Note: the PDK is modified. The flow below ran on ASAP7 with modified .lib files, in which the cells' delays, pin capacitances and power were randomly rescaled. The results are therefore not those of the original ASAP7. The other PDK files (.lef, .gds, wire RC) are unchanged.

**src/rtl/fc_argmax_if.sv**
```systemverilog
// Handshake and f8 RAM read bus between the classifier scan block and its environment.
// Optional max_score signal present only when FC_ARGMAX_SCORE_EN is defined.
interface fc_argmax_if #(
  parameter int DATA_W = 16,
  parameter int ADDR_W = 4
);
  logic              argmax_start;
  logic              f8_rd_en;
  logic [ADDR_W-1:0] f8_raddr;
  logic [DATA_W-1:0] f8_rdata;
  logic              busy;
  logic              argmax_done;
  logic [ADDR_W-1:0] class_id;
`ifdef FC_ARGMAX_SCORE_EN
  logic [DATA_W-1:0] max_score;

  modport master (
    input  argmax_start, f8_rdata,
    output f8_rd_en, f8_raddr, busy, argmax_done, class_id, max_score
  );
  modport slave (
    output argmax_start, f8_rdata,
    input  f8_rd_en, f8_raddr, busy, argmax_done, class_id, max_score
  );
`else
  modport master (
    input  argmax_start, f8_rdata,
    output f8_rd_en, f8_raddr, busy, argmax_done, class_id
  );
  modport slave (
    output argmax_start, f8_rdata,
    input  f8_rd_en, f8_raddr, busy, argmax_done, class_id
  );
`endif
endinterface

```
**src/rtl/fc_argmax.sv**
```systemverilog
// Scans the N_CLASS signed FC3 scores from the f8 RAM and reports the index of the largest.
// Define FC_ARGMAX_SCORE_EN to also export the winning score on max_score.
module fc_argmax #(
  parameter int DATA_W  = 16,
  parameter int N_CLASS = 10,
  parameter int ADDR_W  = 4,
  parameter int RD_LAT  = 1
) (
  input logic          clk,
  input logic          rst_n,
  fc_argmax_if.master  bus
);

  typedef enum logic [3:0] {
    IDLE  = 4'b0001,
    READ  = 4'b0010,
    DRAIN = 4'b0100,
    DONE  = 4'b1000
  } state_t;

  state_t                   r_state, w_state_nxt;
  logic [ADDR_W-1:0]        r_addr;
  logic [2:0]               r_drain_cnt;
  logic [RD_LAT-1:0]        r_vld_p;
  logic [ADDR_W-1:0]        r_idx_p [RD_LAT];
  logic signed [DATA_W-1:0] r_best_val, w_best_val_nxt;
  logic [ADDR_W-1:0]        r_best_idx, w_best_idx_nxt;
  logic [ADDR_W-1:0]        r_class_id;
  logic signed [DATA_W-1:0] w_rdata;
  logic                     w_vld, w_last_addr, w_drain_end, w_rd_en;
  logic [ADDR_W-1:0]        w_idx;

  // Index 0 always seeds the running maximum; later samples must be strictly larger,
  // which is what keeps the lowest index on a tie.
  function automatic logic beats(input logic signed [DATA_W-1:0] cand,
                                 input logic signed [DATA_W-1:0] best,
                                 input logic                     first);
    return first || (cand > best);
  endfunction

  assign w_rdata     = bus.f8_rdata;
  assign w_rd_en     = (r_state == READ);
  assign w_last_addr = (r_addr == ADDR_W'(N_CLASS - 1));
  assign w_drain_end = (r_drain_cnt == 3'(RD_LAT - 1));
  assign w_vld       = r_vld_p[RD_LAT-1];
  assign w_idx       = r_idx_p[RD_LAT-1];

  always_ff @(posedge clk or negedge rst_n) begin
    if (!rst_n) r_state <= IDLE;
    else        r_state <= w_state_nxt;
  end

  always_comb begin
    w_state_nxt = r_state;
    unique case (r_state)
      IDLE:    if (bus.argmax_start) w_state_nxt = READ;
      READ:    if (w_last_addr)      w_state_nxt = DRAIN;
      DRAIN:   if (w_drain_end)      w_state_nxt = DONE;
      DONE:                          w_state_nxt = IDLE;
      default:                       w_state_nxt = IDLE;
    endcase
  end

  always_ff @(posedge clk or negedge rst_n) begin
    if (!rst_n) begin
      r_addr      <= '0;
      r_drain_cnt <= '0;
    end else begin
      r_addr      <= (w_rd_en && !w_last_addr) ? r_addr + ADDR_W'(1) : '0;
      r_drain_cnt <= (r_state == DRAIN) ? r_drain_cnt + 3'd1 : 3'd0;
    end
  end

  // Stage p0..p(RD_LAT-1): read tag travels alongside the RAM access latency
  always_ff @(posedge clk or negedge rst_n) begin
    if (!rst_n) begin
      r_vld_p <= '0;
      for (int i = 0; i < RD_LAT; i++) r_idx_p[i] <= '0;
    end else begin
      r_vld_p[0] <= w_rd_en;
      r_idx_p[0] <= r_addr;
      for (int i = 1; i < RD_LAT; i++) begin
        r_vld_p[i] <= r_vld_p[i-1];
        r_idx_p[i] <= r_idx_p[i-1];
      end
    end
  end

  // Compare stage: tagged sample meets the running maximum
  always_comb begin
    w_best_val_nxt = r_best_val;
    w_best_idx_nxt = r_best_idx;
    if (w_vld && beats(w_rdata, r_best_val, w_idx == '0)) begin
      w_best_val_nxt = w_rdata;
      w_best_idx_nxt = w_idx;
    end
  end

  always_ff @(posedge clk) begin
    r_best_val <= w_best_val_nxt;
    r_best_idx <= w_best_idx_nxt;
  end

  // Result stage: the final sample lands on the same edge that enters DONE, so take the next-state view
`ifdef FC_ARGMAX_SCORE_EN
  logic [DATA_W-1:0] r_max_score;
  always_ff @(posedge clk or negedge rst_n) begin
    if (!rst_n)                           r_max_score <= '0;
    else if (r_state == DRAIN && w_drain_end) r_max_score <= w_best_val_nxt;
  end
  assign bus.max_score = r_max_score;
`endif

  always_ff @(posedge clk or negedge rst_n) begin
    if (!rst_n)                               r_class_id <= '0;
    else if (r_state == DRAIN && w_drain_end) r_class_id <= w_best_idx_nxt;
  end

  assign bus.f8_rd_en    = w_rd_en;
  assign bus.f8_raddr    = r_addr;
  assign bus.busy        = (r_state != IDLE);
  assign bus.argmax_done = (r_state == DONE);
  assign bus.class_id    = r_class_id;

endmodule

```
**src/flat_wrapper.sv**
```systemverilog
// flat-port wrapper written by rule: the top's interface ports become plain ports
module fc_argmax_flat 
#(
  parameter int DATA_W  = 16,
  parameter int N_CLASS = 10,
  parameter int ADDR_W  = 4,
  parameter int RD_LAT  = 1
)
  (clk, rst_n, bus_argmax_start, bus_f8_rdata, bus_f8_rd_en, bus_f8_raddr, bus_busy, bus_argmax_done, bus_class_id);
  fc_argmax_if #(.DATA_W(DATA_W), .ADDR_W(ADDR_W)) bus_i ();
  input logic clk;
  input logic rst_n;
  input wire logic [$bits(bus_i.argmax_start)-1:0] bus_argmax_start;
  input wire logic [$bits(bus_i.f8_rdata)-1:0] bus_f8_rdata;
  output wire logic [$bits(bus_i.f8_rd_en)-1:0] bus_f8_rd_en;
  output wire logic [$bits(bus_i.f8_raddr)-1:0] bus_f8_raddr;
  output wire logic [$bits(bus_i.busy)-1:0] bus_busy;
  output wire logic [$bits(bus_i.argmax_done)-1:0] bus_argmax_done;
  output wire logic [$bits(bus_i.class_id)-1:0] bus_class_id;
  assign bus_i.argmax_start = bus_argmax_start;
  assign bus_i.f8_rdata = bus_f8_rdata;
  assign bus_f8_rd_en = bus_i.f8_rd_en;
  assign bus_f8_raddr = bus_i.f8_raddr;
  assign bus_busy = bus_i.busy;
  assign bus_argmax_done = bus_i.argmax_done;
  assign bus_class_id = bus_i.class_id;
  fc_argmax #(.DATA_W(DATA_W), .N_CLASS(N_CLASS), .ADDR_W(ADDR_W), .RD_LAT(RD_LAT)) u_core (.clk(clk), .rst_n(rst_n), .bus(bus_i));
endmodule
```
**config.mk**
```make
export PLATFORM = asap7
export DESIGN_NAME = fc_argmax_flat
export DESIGN_NICKNAME = d
export VERILOG_FILES = /design/src/rtl/fc_argmax_if.sv /design/src/rtl/fc_argmax.sv /design/src/flat_wrapper.sv
export SDC_FILE = /design/constraint.sdc
export NUM_CORES = 1
export LEC_CHECK = 0
export BC_NLDM_LIB_FILES = /design/modified/asap7sc7p5t_AO_RVT_FF_nldm_211120.lib /design/modified/asap7sc7p5t_INVBUF_RVT_FF_nldm_220122.lib /design/modified/asap7sc7p5t_OA_RVT_FF_nldm_211120.lib /design/modified/asap7sc7p5t_SIMPLE_RVT_FF_nldm_211120.lib /design/modified/asap7sc7p5t_SEQ_RVT_FF_nldm_220123.lib
export CELL_PAD_IN_SITES_DETAIL_PLACEMENT = 1
export CELL_PAD_IN_SITES_GLOBAL_PLACEMENT = 2
export CORE_ASPECT_RATIO = 1.25
export CORE_MARGIN = 1
export CORE_UTILIZATION = 38
export CORNER = BC
export CTS_CLUSTER_DIAMETER = 10
export DETAILED_ROUTE_END_ITERATION = 6
export DONT_BUFFER_PORTS = 1
export PLACE_DENSITY = 0.79
export SETUP_SLACK_MARGIN = 40.0
export SLEW_MARGIN = 10
export SYNTH_ARGS = -nofsm -noshare
export SYNTH_HDL_FRONTEND = slang
export SYNTH_SLANG_ARGS = --single-unit
```
**constraint.sdc**
```tcl
# times in ps, capacitances in fF
create_clock -name clk -period 285 [get_ports clk]
set_clock_uncertainty 15 [all_clocks]
set_input_delay 42.75 -clock clk [delete_from_list [all_inputs] [get_ports clk]]
set_output_delay 42.75 -clock clk [all_outputs]
set_load 1 [all_outputs]
```
**asap7_excerpts/config.mk**
```make
# Some lines of asap7/config.mk
# A value set with ?= is a default, which the design's own settings replace.
export DONT_USE_CELLS          = *x1p*_ASAP7* *xp*_ASAP7*
export DONT_USE_CELLS          += SDF* ICG*
export MIN_ROUTING_LAYER       ?= M2
export MIN_CLK_ROUTING_LAYER   ?= M4
export MAX_ROUTING_LAYER       ?= M7
```
**asap7_excerpts/tech.lef**
```lef
# Some lines of asap7/lef/asap7_tech_1x_201209.lef
LAYER M2
  TYPE ROUTING ;
  DIRECTION HORIZONTAL ;
  WIDTH 0.018 ;
  PITCH 0.045 0.036 ;
END M2
LAYER M3
  TYPE ROUTING ;
  DIRECTION VERTICAL ;
  PITCH 0.036 ;
  WIDTH 0.018 ;
END M3
LAYER M4
  TYPE ROUTING ;
  DIRECTION HORIZONTAL ;
  PITCH 0.048 ;
  WIDTH 0.024 ;
END M4
LAYER M5
  TYPE ROUTING ;
  DIRECTION VERTICAL ;
  PITCH 0.048 ;
  WIDTH 0.024 ;
END M5
LAYER M6
  TYPE ROUTING ;
  DIRECTION HORIZONTAL ;
  PITCH 0.064 ;
  WIDTH 0.032 ;
END M6
LAYER M7
  TYPE ROUTING ;
  DIRECTION VERTICAL ;
  PITCH 0.064 ;
  WIDTH 0.032 ;
  TYPE ROUTING ;
  DIRECTION VERTICAL ;
END M7
# Some lines of asap7/lef/asap7sc7p5t_28_R_1x_220121a.lef
SITE asap7sc7p5t
  CLASS CORE ;
  SIZE 0.054 BY 0.270 ;
END asap7sc7p5t
```
**asap7_excerpts/setRC.tcl**
```tcl
# Some lines of asap7/setRC.tcl
# Resistance in kohm and capacitance in fF, per um of wire. Final timing uses extracted values instead.
set_layer_rc -layer M2 -resistance 4.62311E-02 -capacitance 1.84542E-01
set_layer_rc -layer M3 -resistance 3.63251E-02 -capacitance 1.53955E-01
set_layer_rc -layer M4 -resistance 2.03083E-02 -capacitance 1.89434E-01
set_layer_rc -layer M5 -resistance 1.93005E-02 -capacitance 1.71593E-01
set_layer_rc -layer M6 -resistance 1.18619E-02 -capacitance 1.76146E-01
set_layer_rc -layer M7 -resistance 1.25311E-02 -capacitance 1.47030E-01
set_wire_rc -signal -resistance 3.23151E-02 -capacitance 1.73323E-01
set_wire_rc -clock -resistance 5.13971E-02 -capacitance 1.44549E-01
```
**asap7_excerpts/modified/cells.lib**
```liberty
/* Modified .lib (not the original ASAP7 values) */
/* An excerpt, not the whole library; the values are the modified ones that the flow read. It holds,
   for a selection of cell families, the type with the most total area after synthesis. It also
   covers part of the worst setup path after synthesis. Some of that path's arcs have their delay
   table, with only the index points near the path's slews and loads. Of an arc's conditions, only
   those that set its delay on the path are kept. The other tables are samples, cut to their first
   index points. All files have the units and conditions of the first. Other cells, attributes and
   tables are omitted. */
/* /design/modified/asap7sc7p5t_AO_RVT_FF_nldm_211120.lib (modified) */
library (asap7sc7p5t_AO_RVT_FF_nldm_211120) {
  delay_model : table_lookup;
  capacitive_load_unit (1,ff);
  leakage_power_unit : "1pW";
  time_unit : "1ps";
  voltage_unit : "1V";
  input_threshold_pct_fall : 50;
  input_threshold_pct_rise : 50;
  nom_voltage : 0.77;
  output_threshold_pct_fall : 50;
  output_threshold_pct_rise : 50;
  slew_lower_threshold_pct_fall : 10;
  slew_lower_threshold_pct_rise : 10;
  slew_upper_threshold_pct_fall : 90;
  slew_upper_threshold_pct_rise : 90;
  lu_table_template (delay_template_7x7_x1) {
    variable_1 : input_net_transition;
    variable_2 : total_output_net_capacitance;
  }
  cell (AO21x2_ASAP7_75t_R) {
    area : 0.10206;
    leakage_power () {
      value : 61.3205;
    }
    pin (Y) {
      direction : output;
      function : "(A1 * A2) + (B)";
      max_capacitance : 92.16;
      timing () {
        related_pin : "A2";
        timing_sense : positive_unate;
        timing_type : combinational;
        cell_rise (delay_template_7x7_x1) {
          index_1 ("20, 40, 80");
          index_2 ("1.44, 2.88");
          values ( \
            "21.0957, 23.8679", \
            "25.2355, 28.0522", \
            "30.5522, 33.4435" \
          );
        }
      }
    }
    pin (A1) {
      direction : input;
      capacitance : 0.551475;
      rise_capacitance : 0.551475;
      fall_capacitance : 0.545487;
    }
    pin (A2) {
      direction : input;
      capacitance : 0.565647;
      rise_capacitance : 0.565579;
      fall_capacitance : 0.565647;
    }
    pin (B) {
      direction : input;
      capacitance : 0.565872;
      rise_capacitance : 0.559468;
      fall_capacitance : 0.565872;
    }
  }
}
/* /design/modified/asap7sc7p5t_INVBUF_RVT_FF_nldm_220122.lib (modified) */
library (asap7sc7p5t_INVBUF_RVT_FF_nldm_211120) {
  lu_table_template (delay_template_7x7_x1) {
    variable_1 : input_net_transition;
    variable_2 : total_output_net_capacitance;
  }
  cell (BUFx2_ASAP7_75t_R) {
    area : 0.0729;
    leakage_power () {
      value : 58.2757;
    }
    pin (Y) {
      direction : output;
      function : "A";
      max_capacitance : 92.16;
      timing () {
        related_pin : "A";
        timing_sense : positive_unate;
        timing_type : combinational;
        cell_rise (delay_template_7x7_x1) {
          index_1 ("20, 40, 80");
          index_2 ("5.76, 11.52, 23.04");
          values ( \
            "21.8489, 29.0633, 43.2565", \
            "25.3804, 32.6636, 46.8631", \
            "30.0429, 37.2723, 51.5581" \
          );
        }
      }
    }
    pin (A) {
      direction : input;
      capacitance : 0.68091;
      rise_capacitance : 0.68091;
      fall_capacitance : 0.680513;
    }
  }
  cell (INVx1_ASAP7_75t_R) {
    area : 0.04374;
    leakage_power () {
      value : 14.3511;
    }
    pin (Y) {
      direction : output;
      function : "!A";
      max_capacitance : 46.08;
      timing () {
        related_pin : "A";
        timing_sense : negative_unate;
        timing_type : combinational;
        cell_rise (delay_template_7x7_x1) {
          index_1 ("5, 10");
          index_2 ("0.72, 1.44");
          values ( \
            "5.66287, 7.81609", \
            "7.27438, 9.64965" \
          );
        }
      }
    }
    pin (A) {
      direction : input;
      capacitance : 0.834134;
      rise_capacitance : 0.834087;
      fall_capacitance : 0.834134;
    }
  }
}
/* /design/modified/asap7sc7p5t_OA_RVT_FF_nldm_211120.lib (modified) */
library (asap7sc7p5t_OA_RVT_FF_nldm_211120) {
  lu_table_template (delay_template_7x7_x1) {
    variable_1 : input_net_transition;
    variable_2 : total_output_net_capacitance;
  }
  power_lut_template (power_template_7x7_x1) {
    variable_1 : input_transition_time;
    variable_2 : total_output_net_capacitance;
  }
  cell (OA211x2_ASAP7_75t_R) {
    area : 0.11664;
    leakage_power () {
      value : 48.3428;
    }
    pin (Y) {
      direction : output;
      function : "(A1 * B * C) + (A2 * B * C)";
      max_capacitance : 92.16;
      internal_power () {
        related_pin : "C";
        when : "(!A1 * A2 * B)";
        rise_power (power_template_7x7_x1) {
          index_1 ("5, 10");
          index_2 ("1.44, 2.88, 5.76");
          values ( \
            "0.287826, 0.295351, 0.306932", \
            "0.285157, 0.292427, 0.304108" \
          );
        }
      }
    }
    pin (A1) {
      direction : input;
      capacitance : 0.660223;
      rise_capacitance : 0.6547;
      fall_capacitance : 0.660223;
    }
    pin (A2) {
      direction : input;
      capacitance : 0.695911;
      rise_capacitance : 0.695482;
      fall_capacitance : 0.695911;
    }
    pin (B) {
      direction : input;
      capacitance : 0.533161;
      rise_capacitance : 0.533161;
      fall_capacitance : 0.524955;
    }
    pin (C) {
      direction : input;
      capacitance : 0.545658;
      rise_capacitance : 0.545658;
      fall_capacitance : 0.535753;
    }
  }
  cell (OA22x2_ASAP7_75t_R) {
    area : 0.1458;
    pin (Y) {
      direction : output;
      function : "(A1 * B1) + (A1 * B2) + (A2 * B1) + (A2 * B2)";
      max_capacitance : 92.16;
      timing () {
        related_pin : "A1";
        timing_sense : positive_unate;
        timing_type : combinational;
        when : "(!A2 * B1 * !B2)";
        cell_rise (delay_template_7x7_x1) {
          index_1 ("20, 40");
          index_2 ("1.44, 2.88");
          values ( \
            "28.1397, 31.5008", \
            "33.9842, 37.4275" \
          );
        }
      }
    }
    pin (A1) {
      direction : input;
      capacitance : 0.745193;
      rise_capacitance : 0.735866;
      fall_capacitance : 0.745193;
    }
    pin (A2) {
      direction : input;
      capacitance : 0.792501;
      rise_capacitance : 0.792131;
      fall_capacitance : 0.792501;
    }
    pin (B1) {
      direction : input;
      capacitance : 0.687108;
      rise_capacitance : 0.687108;
      fall_capacitance : 0.686687;
    }
    pin (B2) {
      direction : input;
      capacitance : 0.754211;
      rise_capacitance : 0.754211;
      fall_capacitance : 0.746178;
    }
  }
}
/* /design/modified/asap7sc7p5t_SIMPLE_RVT_FF_nldm_211120.lib (modified) */
library (asap7sc7p5t_SIMPLE_RVT_FF_nldm_250407) {
  lu_table_template (delay_template_7x7) {
    variable_1 : input_net_transition;
    variable_2 : total_output_net_capacitance;
  }
  power_lut_template (power_template_7x7) {
    variable_1 : input_transition_time;
    variable_2 : total_output_net_capacitance;
  }
  cell (AND2x2_ASAP7_75t_R) {
    area : 0.08748;
    cell_leakage_power : 58.4893;
    leakage_power () {
      value : 58.4893;
    }
    pin (Y) {
      direction : output;
      function : "(A * B)";
      max_capacitance : 92.16;
    }
    pin (A) {
      direction : input;
      capacitance : 0.531595;
      rise_capacitance : 0.531595;
      fall_capacitance : 0.520982;
    }
    pin (B) {
      direction : input;
      capacitance : 0.54239;
      rise_capacitance : 0.541571;
      fall_capacitance : 0.54239;
    }
  }
  cell (AND3x1_ASAP7_75t_R) {
    area : 0.08748;
    pin (Y) {
      direction : output;
      function : "(A * B * C)";
      max_capacitance : 46.08;
      timing () {
        related_pin : "A";
        timing_sense : positive_unate;
        timing_type : combinational;
        cell_rise (delay_template_7x7) {
          index_1 ("10, 20, 40");
          index_2 ("0.72, 1.44");
          values ( \
            "19.9096, 22.8898", \
            "22.8236, 25.8195", \
            "26.7488, 29.7746" \
          );
        }
      }
    }
    pin (A) {
      direction : input;
      capacitance : 0.614123;
      rise_capacitance : 0.613277;
      fall_capacitance : 0.614123;
    }
    pin (B) {
      direction : input;
      capacitance : 0.5757;
      rise_capacitance : 0.5757;
      fall_capacitance : 0.565199;
    }
    pin (C) {
      direction : input;
      capacitance : 0.606692;
      rise_capacitance : 0.606692;
      fall_capacitance : 0.595469;
    }
  }
  cell (AND4x2_ASAP7_75t_R) {
    area : 0.11664;
    pin (Y) {
      direction : output;
      function : "(A * B * C * D)";
      max_capacitance : 92.16;
      timing () {
        related_pin : "D";
        timing_sense : positive_unate;
        timing_type : combinational;
        cell_rise (delay_template_7x7) {
          index_1 ("5, 10");
          index_2 ("1.44, 2.88, 5.76");
          values ( \
            "30.2348, 33.9985, 40.1248", \
            "30.9527, 34.7165, 40.8406" \
          );
        }
      }
    }
    pin (A) {
      direction : input;
      capacitance : 0.617437;
      rise_capacitance : 0.616422;
      fall_capacitance : 0.617437;
    }
    pin (B) {
      direction : input;
      capacitance : 0.576823;
      rise_capacitance : 0.576823;
      fall_capacitance : 0.566553;
    }
    pin (C) {
      direction : input;
      capacitance : 0.574685;
      rise_capacitance : 0.574685;
      fall_capacitance : 0.564082;
    }
    pin (D) {
      direction : input;
      capacitance : 0.591352;
      rise_capacitance : 0.591352;
      fall_capacitance : 0.579859;
    }
  }
  cell (MAJx2_ASAP7_75t_R) {
    area : 0.13122;
    cell_leakage_power : 109.878;
    leakage_power () {
      value : 109.878;
    }
    pin (Y) {
      direction : output;
      function : "(A * B) + (A * C) + (B * C)";
      max_capacitance : 92.16;
      timing () {
        related_pin : "A";
        timing_sense : positive_unate;
        timing_type : combinational;
        cell_rise (delay_template_7x7) {
          index_1 ("5, 10");
          index_2 ("1.44, 2.88");
          values ( \
            "27.4631, 31.712", \
            "29.85, 34.0923" \
          );
        }
      }
    }
    pin (A) {
      direction : input;
      capacitance : 0.831712;
      rise_capacitance : 0.831712;
      fall_capacitance : 0.831327;
    }
    pin (B) {
      direction : input;
      capacitance : 1.57588;
      rise_capacitance : 1.56196;
      fall_capacitance : 1.57588;
    }
    pin (C) {
      direction : input;
      capacitance : 1.3571;
      rise_capacitance : 1.35388;
      fall_capacitance : 1.3571;
    }
  }
  cell (NAND2x1_ASAP7_75t_R) {
    area : 0.08748;
    cell_leakage_power : 51.8462;
    leakage_power () {
      value : 51.8462;
    }
    pin (Y) {
      direction : output;
      function : "(!A) + (!B)";
      max_capacitance : 46.08;
      timing () {
        related_pin : "A";
        timing_sense : negative_unate;
        timing_type : combinational;
        cell_rise (delay_template_7x7) {
          index_1 ("5, 10, 20");
          index_2 ("0.72, 1.44");
          values ( \
            "8.99573, 11.3184", \
            "10.897, 13.2335", \
            "14.2614, 17.0414" \
          );
        }
      }
    }
    pin (A) {
      direction : input;
      capacitance : 0.971082;
      rise_capacitance : 0.971082;
      fall_capacitance : 0.940779;
    }
    pin (B) {
      direction : input;
      capacitance : 0.972495;
      rise_capacitance : 0.971046;
      fall_capacitance : 0.972495;
    }
  }
  cell (NOR2x2_ASAP7_75t_R) {
    area : 0.1458;
    cell_leakage_power : 75.2336;
    leakage_power () {
      value : 75.2336;
    }
    pin (Y) {
      direction : output;
      function : "(!A * !B)";
      max_capacitance : 92.16;
      timing () {
        related_pin : "A";
        timing_sense : negative_unate;
        timing_type : combinational;
        cell_rise (delay_template_7x7) {
          index_1 ("5, 10");
          index_2 ("1.44, 2.88, 5.76");
          values ( \
            "11.5422, 14.8009, 21.1637", \
            "13.5732, 16.9453, 23.3468" \
          );
        }
      }
    }
    pin (A) {
      direction : input;
      capacitance : 1.81315;
      rise_capacitance : 1.75335;
      fall_capacitance : 1.81315;
    }
    pin (B) {
      direction : input;
      capacitance : 1.91486;
      rise_capacitance : 1.91486;
      fall_capacitance : 1.91123;
    }
  }
  cell (OR3x1_ASAP7_75t_R) {
    area : 0.08748;
    cell_leakage_power : 37.8595;
    leakage_power () {
      value : 37.8595;
    }
    pin (Y) {
      direction : output;
      function : "(A) + (B) + (C)";
      max_capacitance : 46.08;
      timing () {
        related_pin : "A";
        timing_sense : positive_unate;
        timing_type : combinational;
        cell_rise (delay_template_7x7) {
          index_1 ("5, 10");
          index_2 ("0.72, 1.44");
          values ( \
            "11.0839, 13.3934", \
            "12.6453, 14.9577" \
          );
        }
      }
    }
    pin (A) {
      direction : input;
      capacitance : 0.843267;
      rise_capacitance : 0.843267;
      fall_capacitance : 0.841682;
    }
    pin (B) {
      direction : input;
      capacitance : 0.791011;
      rise_capacitance : 0.775883;
      fall_capacitance : 0.791011;
    }
    pin (C) {
      direction : input;
      capacitance : 0.833686;
      rise_capacitance : 0.81678;
      fall_capacitance : 0.833686;
    }
  }
  cell (TIEHIx1_ASAP7_75t_R) {
    area : 0.04374;
    cell_leakage_power : 0.683228;
    leakage_power () {
      value : 0.683228;
    }
    pin (H) {
      direction : output;
      function : "1";
    }
  }
  cell (XOR2x2_ASAP7_75t_R) {
    area : 0.16038;
    cell_leakage_power : 129.33;
    leakage_power () {
      value : 129.33;
    }
    pin (Y) {
      direction : output;
      function : "(A * !B) + (!A * B)";
      max_capacitance : 92.16;
      timing () {
        related_pin : "A";
        timing_sense : non_unate;
        timing_type : combinational;
        cell_rise (delay_template_7x7) {
          index_1 ("5, 10");
          index_2 ("1.44, 2.88, 5.76");
          values ( \
            "21.3585, 23.7489, 27.8181", \
            "22.7152, 25.1094, 29.1778" \
          );
        }
      }
      internal_power () {
        related_pin : "B";
        rise_power (power_template_7x7) {
          index_1 ("5, 10, 20");
          index_2 ("1.44, 2.88");
          values ( \
            "1.81153, 1.83045", \
            "1.79437, 1.81712", \
            "1.78466, 1.80599" \
          );
        }
      }
    }
    pin (A) {
      direction : input;
      capacitance : 1.17507;
      rise_capacitance : 1.08409;
      fall_capacitance : 1.17507;
    }
    pin (B) {
      direction : input;
      capacitance : 1.27645;
      rise_capacitance : 1.27645;
      fall_capacitance : 1.26874;
    }
  }
}
/* /design/modified/asap7sc7p5t_SEQ_RVT_FF_nldm_220123.lib (modified) */
library (asap7sc7p5t_SEQ_RVT_FF_nldm_220123) {
  lu_table_template (delay_template_7x7) {
    variable_1 : input_net_transition;
    variable_2 : total_output_net_capacitance;
  }
  power_lut_template (passive_power_template_7x1) {
    variable_1 : input_transition_time;
  }
  cell (DFFASRHQNx1_ASAP7_75t_R) {
    area : 0.37908;
    leakage_power () {
      value : 99.1489;
    }
    pin (QN) {
      direction : output;
      function : "IQN";
      max_capacitance : 46.08;
    }
    pin (CLK) {
      direction : input;
      capacitance : 0.503152;
      rise_capacitance : 0.503152;
      fall_capacitance : 0.502958;
      internal_power () {
        when : "(!D * !RESETN * !SETN * !QN)";
        rise_power (passive_power_template_7x1) {
          index_1 ("5, 10");
          values ( \
            "0.418125, 0.412075" \
          );
        }
      }
    }
    pin (D) {
      direction : input;
      capacitance : 0.623429;
      rise_capacitance : 0.623429;
      fall_capacitance : 0.620511;
    }
    pin (RESETN) {
      direction : input;
      capacitance : 0.802909;
      rise_capacitance : 0.802909;
      fall_capacitance : 0.800303;
    }
    pin (SETN) {
      direction : input;
      capacitance : 1.16446;
      rise_capacitance : 1.16211;
      fall_capacitance : 1.16446;
    }
    ff (IQN,IQNN) {
      clear : "!SETN";
      clocked_on : "CLK";
      next_state : "!D";
      preset : "!RESETN";
    }
  }
  cell (DFFHQNx1_ASAP7_75t_R) {
    area : 0.2916;
    pin (QN) {
      direction : output;
      function : "IQN";
      max_capacitance : 46.08;
      timing () {
        related_pin : "CLK";
        timing_sense : non_unate;
        timing_type : rising_edge;
        cell_rise (delay_template_7x7) {
          index_1 ("5, 10");
          index_2 ("1.44, 2.88, 5.76");
          values ( \
            "45.9869, 52.7408, 64.0454", \
            "47.8879, 54.6495, 65.9795" \
          );
        }
      }
    }
    pin (CLK) {
      direction : input;
      capacitance : 0.52201;
      rise_capacitance : 0.517449;
      fall_capacitance : 0.52201;
    }
    pin (D) {
      direction : input;
      capacitance : 0.62135;
      rise_capacitance : 0.62135;
      fall_capacitance : 0.619256;
    }
    ff (IQN,IQNN) {
      clocked_on : "CLK";
      next_state : "!D";
    }
  }
}
```
The following results are with the modified .lib, not the original.
# The excerpt's cells in the synthesized netlist
synth_cells_by_type:
  columns: ["cell", "count", "total_area_um2"]
  rows:
  - ["DFFASRHQNx1", 20, 7.582]
  - ["DFFHQNx1", 20, 5.832]
  - ["OA211x2", 23, 2.683]
  - ["XOR2x2", 12, 1.925]
  - ["AO21x2", 16, 1.633]
  - ["INVx1", 32, 1.400]
  - ["NAND2x1", 11, 0.962]
  - ["AND2x2", 10, 0.875]
  - ["BUFx2", 9, 0.656]
  - ["AND3x1", 7, 0.612]
  - ["OA22x2", 3, 0.437]
  - ["OR3x1", 4, 0.350]
  - ["NOR2x2", 1, 0.146]
  - ["MAJx2", 1, 0.131]
  - ["AND4x2", 1, 0.117]
  - ["TIEHIx1", 1, 0.044]
  - ["types not in the excerpt (17)", 48, 5.934]
  - ["all cells", 219, 31.318]

# Worst setup path after synthesis, arc by arc
# OpenSTA, ideal clock, no wires.
synth_path_start:
  path_type: "flip-flop to flip-flop"
  launch_clock_arrival_ps: 0.0
synth_arcs:
  columns: ["cell", "pins", "edges", "in_slew_ps", "load_cap_fF", "cell_delay_ps"]
  rows:
  - ["DFFHQNx1", "CLK to QN", "rise to rise", 0.0, 3.01, 51.3]
  - ["OA22x2", "A1 to Y", "rise to rise", 33.0, 0.59, 29.9]
  - ["AND4x2", "D to Y", "rise to rise", 9.1, 1.92, 32.1]
  - ["AND3x1", "A to Y", "rise to rise", 15.5, 0.82, 21.9]
  - ["AOI221x1", "A2 to Y", "rise to fall", 11.3, 5.70, 37.5]
  - ["OAI21x1", "A1 to Y", "fall to rise", 67.9, 1.36, 28.9]
  - ["BUFx2", "A to Y", "rise to rise", 34.3, 7.27, 26.3]
  - ["AO21x2", "A2 to Y", "rise to rise", 23.2, 0.62, 20.2]
synth_path_end:
  arrival_time_ps: 248.0
  t_required_ps: 251.3
  setup_slack_ps: 3.2

The following results are with the modified .lib, not the original.
==> impl_results.md <==
* RSZ-0062 raised after global routing: true
* Routability cong. at 0.5154
* Avg WL per Cell at 1.656 um
* Sink Count at 40
* Tcrit/Tclk final at 97.70%
* Post-Route WL at 621 um
* GRT M3 Usage at 13.76%
* Crit path time final at 278.5 ps
* Worst Path Arrival at 287 ps
* Pin count of the biggest net entering global routing at 20
* Grt ovf at 0
* Die X at 10.12 um
* GRT busiest layer: M3
* Fmax at 3591 MHz
* DR WL M4 at 36 um
* Hold Path Class: in -> reg
* Starting Density at 38.96%
* CTS tree: built
* Worst skew pair latency at 39 ps
* Number of synthesized register bits at 40
* Final setup fails at 0
* Final instance area at 39.83 um2
* Sum of negative setup slack at 0 ps
* Fraction of layout cells with a size suffix above 1 at 51.16%
* Fraction of registers with async set/reset at 50.00%
* Vias in the first global route at 2251
* Routed Antenna Nets at 0
* CP peak stage delay at 58 ps
* Syn-to-layout area delta at 27.19%
* Pleak at 12.65 nW
* IO Pins at 30
* Vias per cell at 6.037
* Synth Flop Type: DFFHQNx1
* Status: finished clean
* GRT Total Usage at 6.504%
* Register area share after synthesis at 42.83%
* Initial DRC Count at 41
* Least-Margin Pin Slew at 61.07 ps
* H-tree levels at 2
* Number of antenna repair diodes at 0
* Startpoint types: flop
* First-pass GRT wire length at 1.022 mm
* DRT Pass-1 Iters at 2
* Mapped Avg Cell Area at 0.1430 um2
* Placed inst area at 35.25 um2
* Cell count after synthesis at 219
* Port bufs at 0
* M3 Routed Length at 319 um
* Area contributors post-synth: DFFASRHQNx1 (24%), DFFHQNx1 (19%), OA211x2 (8.6%)
* Grt M2 use at 13.38%
* Rows at 37
* DRT M2 WL at 243 um
* Number of nets in the layout at 319
* Final count of pins violating max slew at 0
* Die Y at 12.15 um
* Dpl hpwl at 431.5 um
* Fill cells at 569
* Max FO, Critical Path at 4
* # DRC at 0
* Max cap viols at 0
* Top-area cell type share of the netlist area at 24.21%
* DR vias at 2264
* Max clock buf depth at 2
* TritonCTS buffer count at 5
* Synth warn at 1
* CP Class: reg -> reg
* Area leader, netlist: DFFASRHQNx1
* Unique masters post-synth at 33
* Required @ worst endpoint at 294 ps
* CP endpoint kind: flop
* PD cells at 33850 nW/um2
* Slew margin rel. at 80.92%
* Core Region at 80.38 um2
* GR Util M4 at 2.192%
* Root Driver: BUFx2
* Worst-path clk slew at 27 ps
* Netlist Area Pre-Place at 31.32 um2
* Die ar. at 122.9 um2
* Critical-path top delay cell: DFFHQNx1
* Peak VDD IR at 0.007412 V
* Final Hold Fails at 0
* CP cell instances: AO22x1, OA211x2, AO221x1, AOI221x1, BUFx8, OA21x2, OA222x2
[cells in the final DEF, fill, tap and decap left out, types with 5 or more instances in the layout]
cell type,Yosys,final
AND2x2,10,10
AND3x1,7,7
AND4x1,7,7
AO21x1,6,6
AO21x2,16,16
AO22x1,5,5
BUFx2,9,45
BUFx3,2,22
DFFASRHQNx1,20,20
DFFHQNx1,20,20
INVx1,32,32
NAND2x1,11,11
OA211x2,23,23
TIEHIx1,1,20
XOR2x2,12,12
[logic make-up after synthesis]
| kind of cell | Yosys count | share of synthesized area [%] |
|---|---|---|
| AO/OA/AOI/OAI | 74 | 28.40 |
| XOR/XNOR | 13 | 6.657 |
| buffers and inverters | 43 | 7.123 |
| other | 1 | 0.1397 |
| flip-flops | 40 | 42.83 |
| adder cells (fa/ha/maj) | 1 | 0.4190 |
| AND/OR/NAND/NOR | 47 | 14.43 |
[metal layers]
metal / part of all wire, % / vias to the layer above
M6: 0 / 0
M4: 5.8 / 25
M5: 3.5 / 0
M7: 0 / -
M3: 51 / 67
M1: - / 918
M2: 39 / 1254
[repair_timing]
action / CTS / global route
cloned: 3 / 0
setup endpoints to repair: 24 / 24
hold buffers: 39 / 1
setup buffers: 4 / 0
resized for setup: 8 / 0
endpoints found under the hold margin: 38 / 1
pin swaps: 16 / 9
[registers in the layout (all words and copies together) (netlist names)]
signal / flops
u_core.r_best_val: 16
u_core.bus.class_id: 4
u_core.bus.f8_raddr: 4
u_core.r_best_idx: 4
u_core.r_idx_p: 4
u_core.r_state: 4
u_core.r_drain_cnt: 3
u_core.r_vld_p: 1
[report_power, final]
| part | switching, mW | total (mW) | internal [mW] |
|---|---|---|---|
| combinational | 0.257 | 0.723 | 0.466 |
| clock | 0.0752 | 0.150 | 0.0750 |
| sequential | 0.0651 | 0.475 | 0.410 |
| total | 0.397 | 1.35 | 0.951 |
[final timing paths]
kind	slack, ps	to	from	depth (start not counted)
max	7	u_core.bus.class_id[3]	u_core.r_best_val[7]	7
min	3	u_core.r_state[0]	bus_argmax_start	3
max reg2reg	7	u_core.bus.class_id[3]	u_core.r_best_val[7]	7
min reg2reg	37	u_core.r_best_idx[0]	u_core.r_idx_p[0]	1
max in group asynchronous	194	u_core.r_drain_cnt[1]	rst_n	6
min in group asynchronous	14	u_core.r_state[0]	rst_n	5
[cells in the mapped netlist, types with 3 or more instances]
| cell | number |
|---|---|
| INVx1 | 32 |
| OA211x2 | 23 |
| DFFASRHQNx1 | 20 |
| DFFHQNx1 | 20 |
| AO21x2 | 16 |
| XOR2x2 | 12 |
| NAND2x1 | 11 |
| AND2x2 | 10 |
| BUFx2 | 9 |
| AND3x1 | 7 |
| AND4x1 | 7 |
| AO21x1 | 6 |
| AO22x1 | 5 |
| AO221x1 | 4 |
| AOI21x1 | 4 |
| OA222x2 | 4 |
| OR3x1 | 4 |
| OA22x2 | 3 |
| OAI21x1 | 3 |
| OR2x2 | 3 |
[worst max-delay path: cells and delay by family (launching register included)]
family,cells,cell delay [ps]
buffers and inverters,1,22
AO/OA/AOI/OAI,6,168
flip-flops,1,58
[through the flow]
stage	worst slack [ps]	power [mW]	utilization, %	std cells	hold slack (ps)
global placement	7.287	1.143	43.86	320	2.347
detailed placement	4.301	1.146	43.86	320	1.801
finish	6.548	1.349	49.56	375	2.944
global route	-0.1697	1.394	49.56	375	0.5093
floorplan	9.553	1.047	-	238	-4.232
CTS	6.897	1.355	49.46	374	0.2295
[area by class of cell]
type	instances	area (um2)	share of cell area, %
tap	74	2.158	5.417
clock inverter	1	0.05832	0.1464
sequential	40	13.41	33.67
timing repair buffer	66	5.424	13.62
multi-input combinational	135	15.64	39.28
tie	20	0.8748	2.196
clock buffer	7	0.8602	2.160
inverter	32	1.400	3.514
Power figures use the tool's default switching activity.
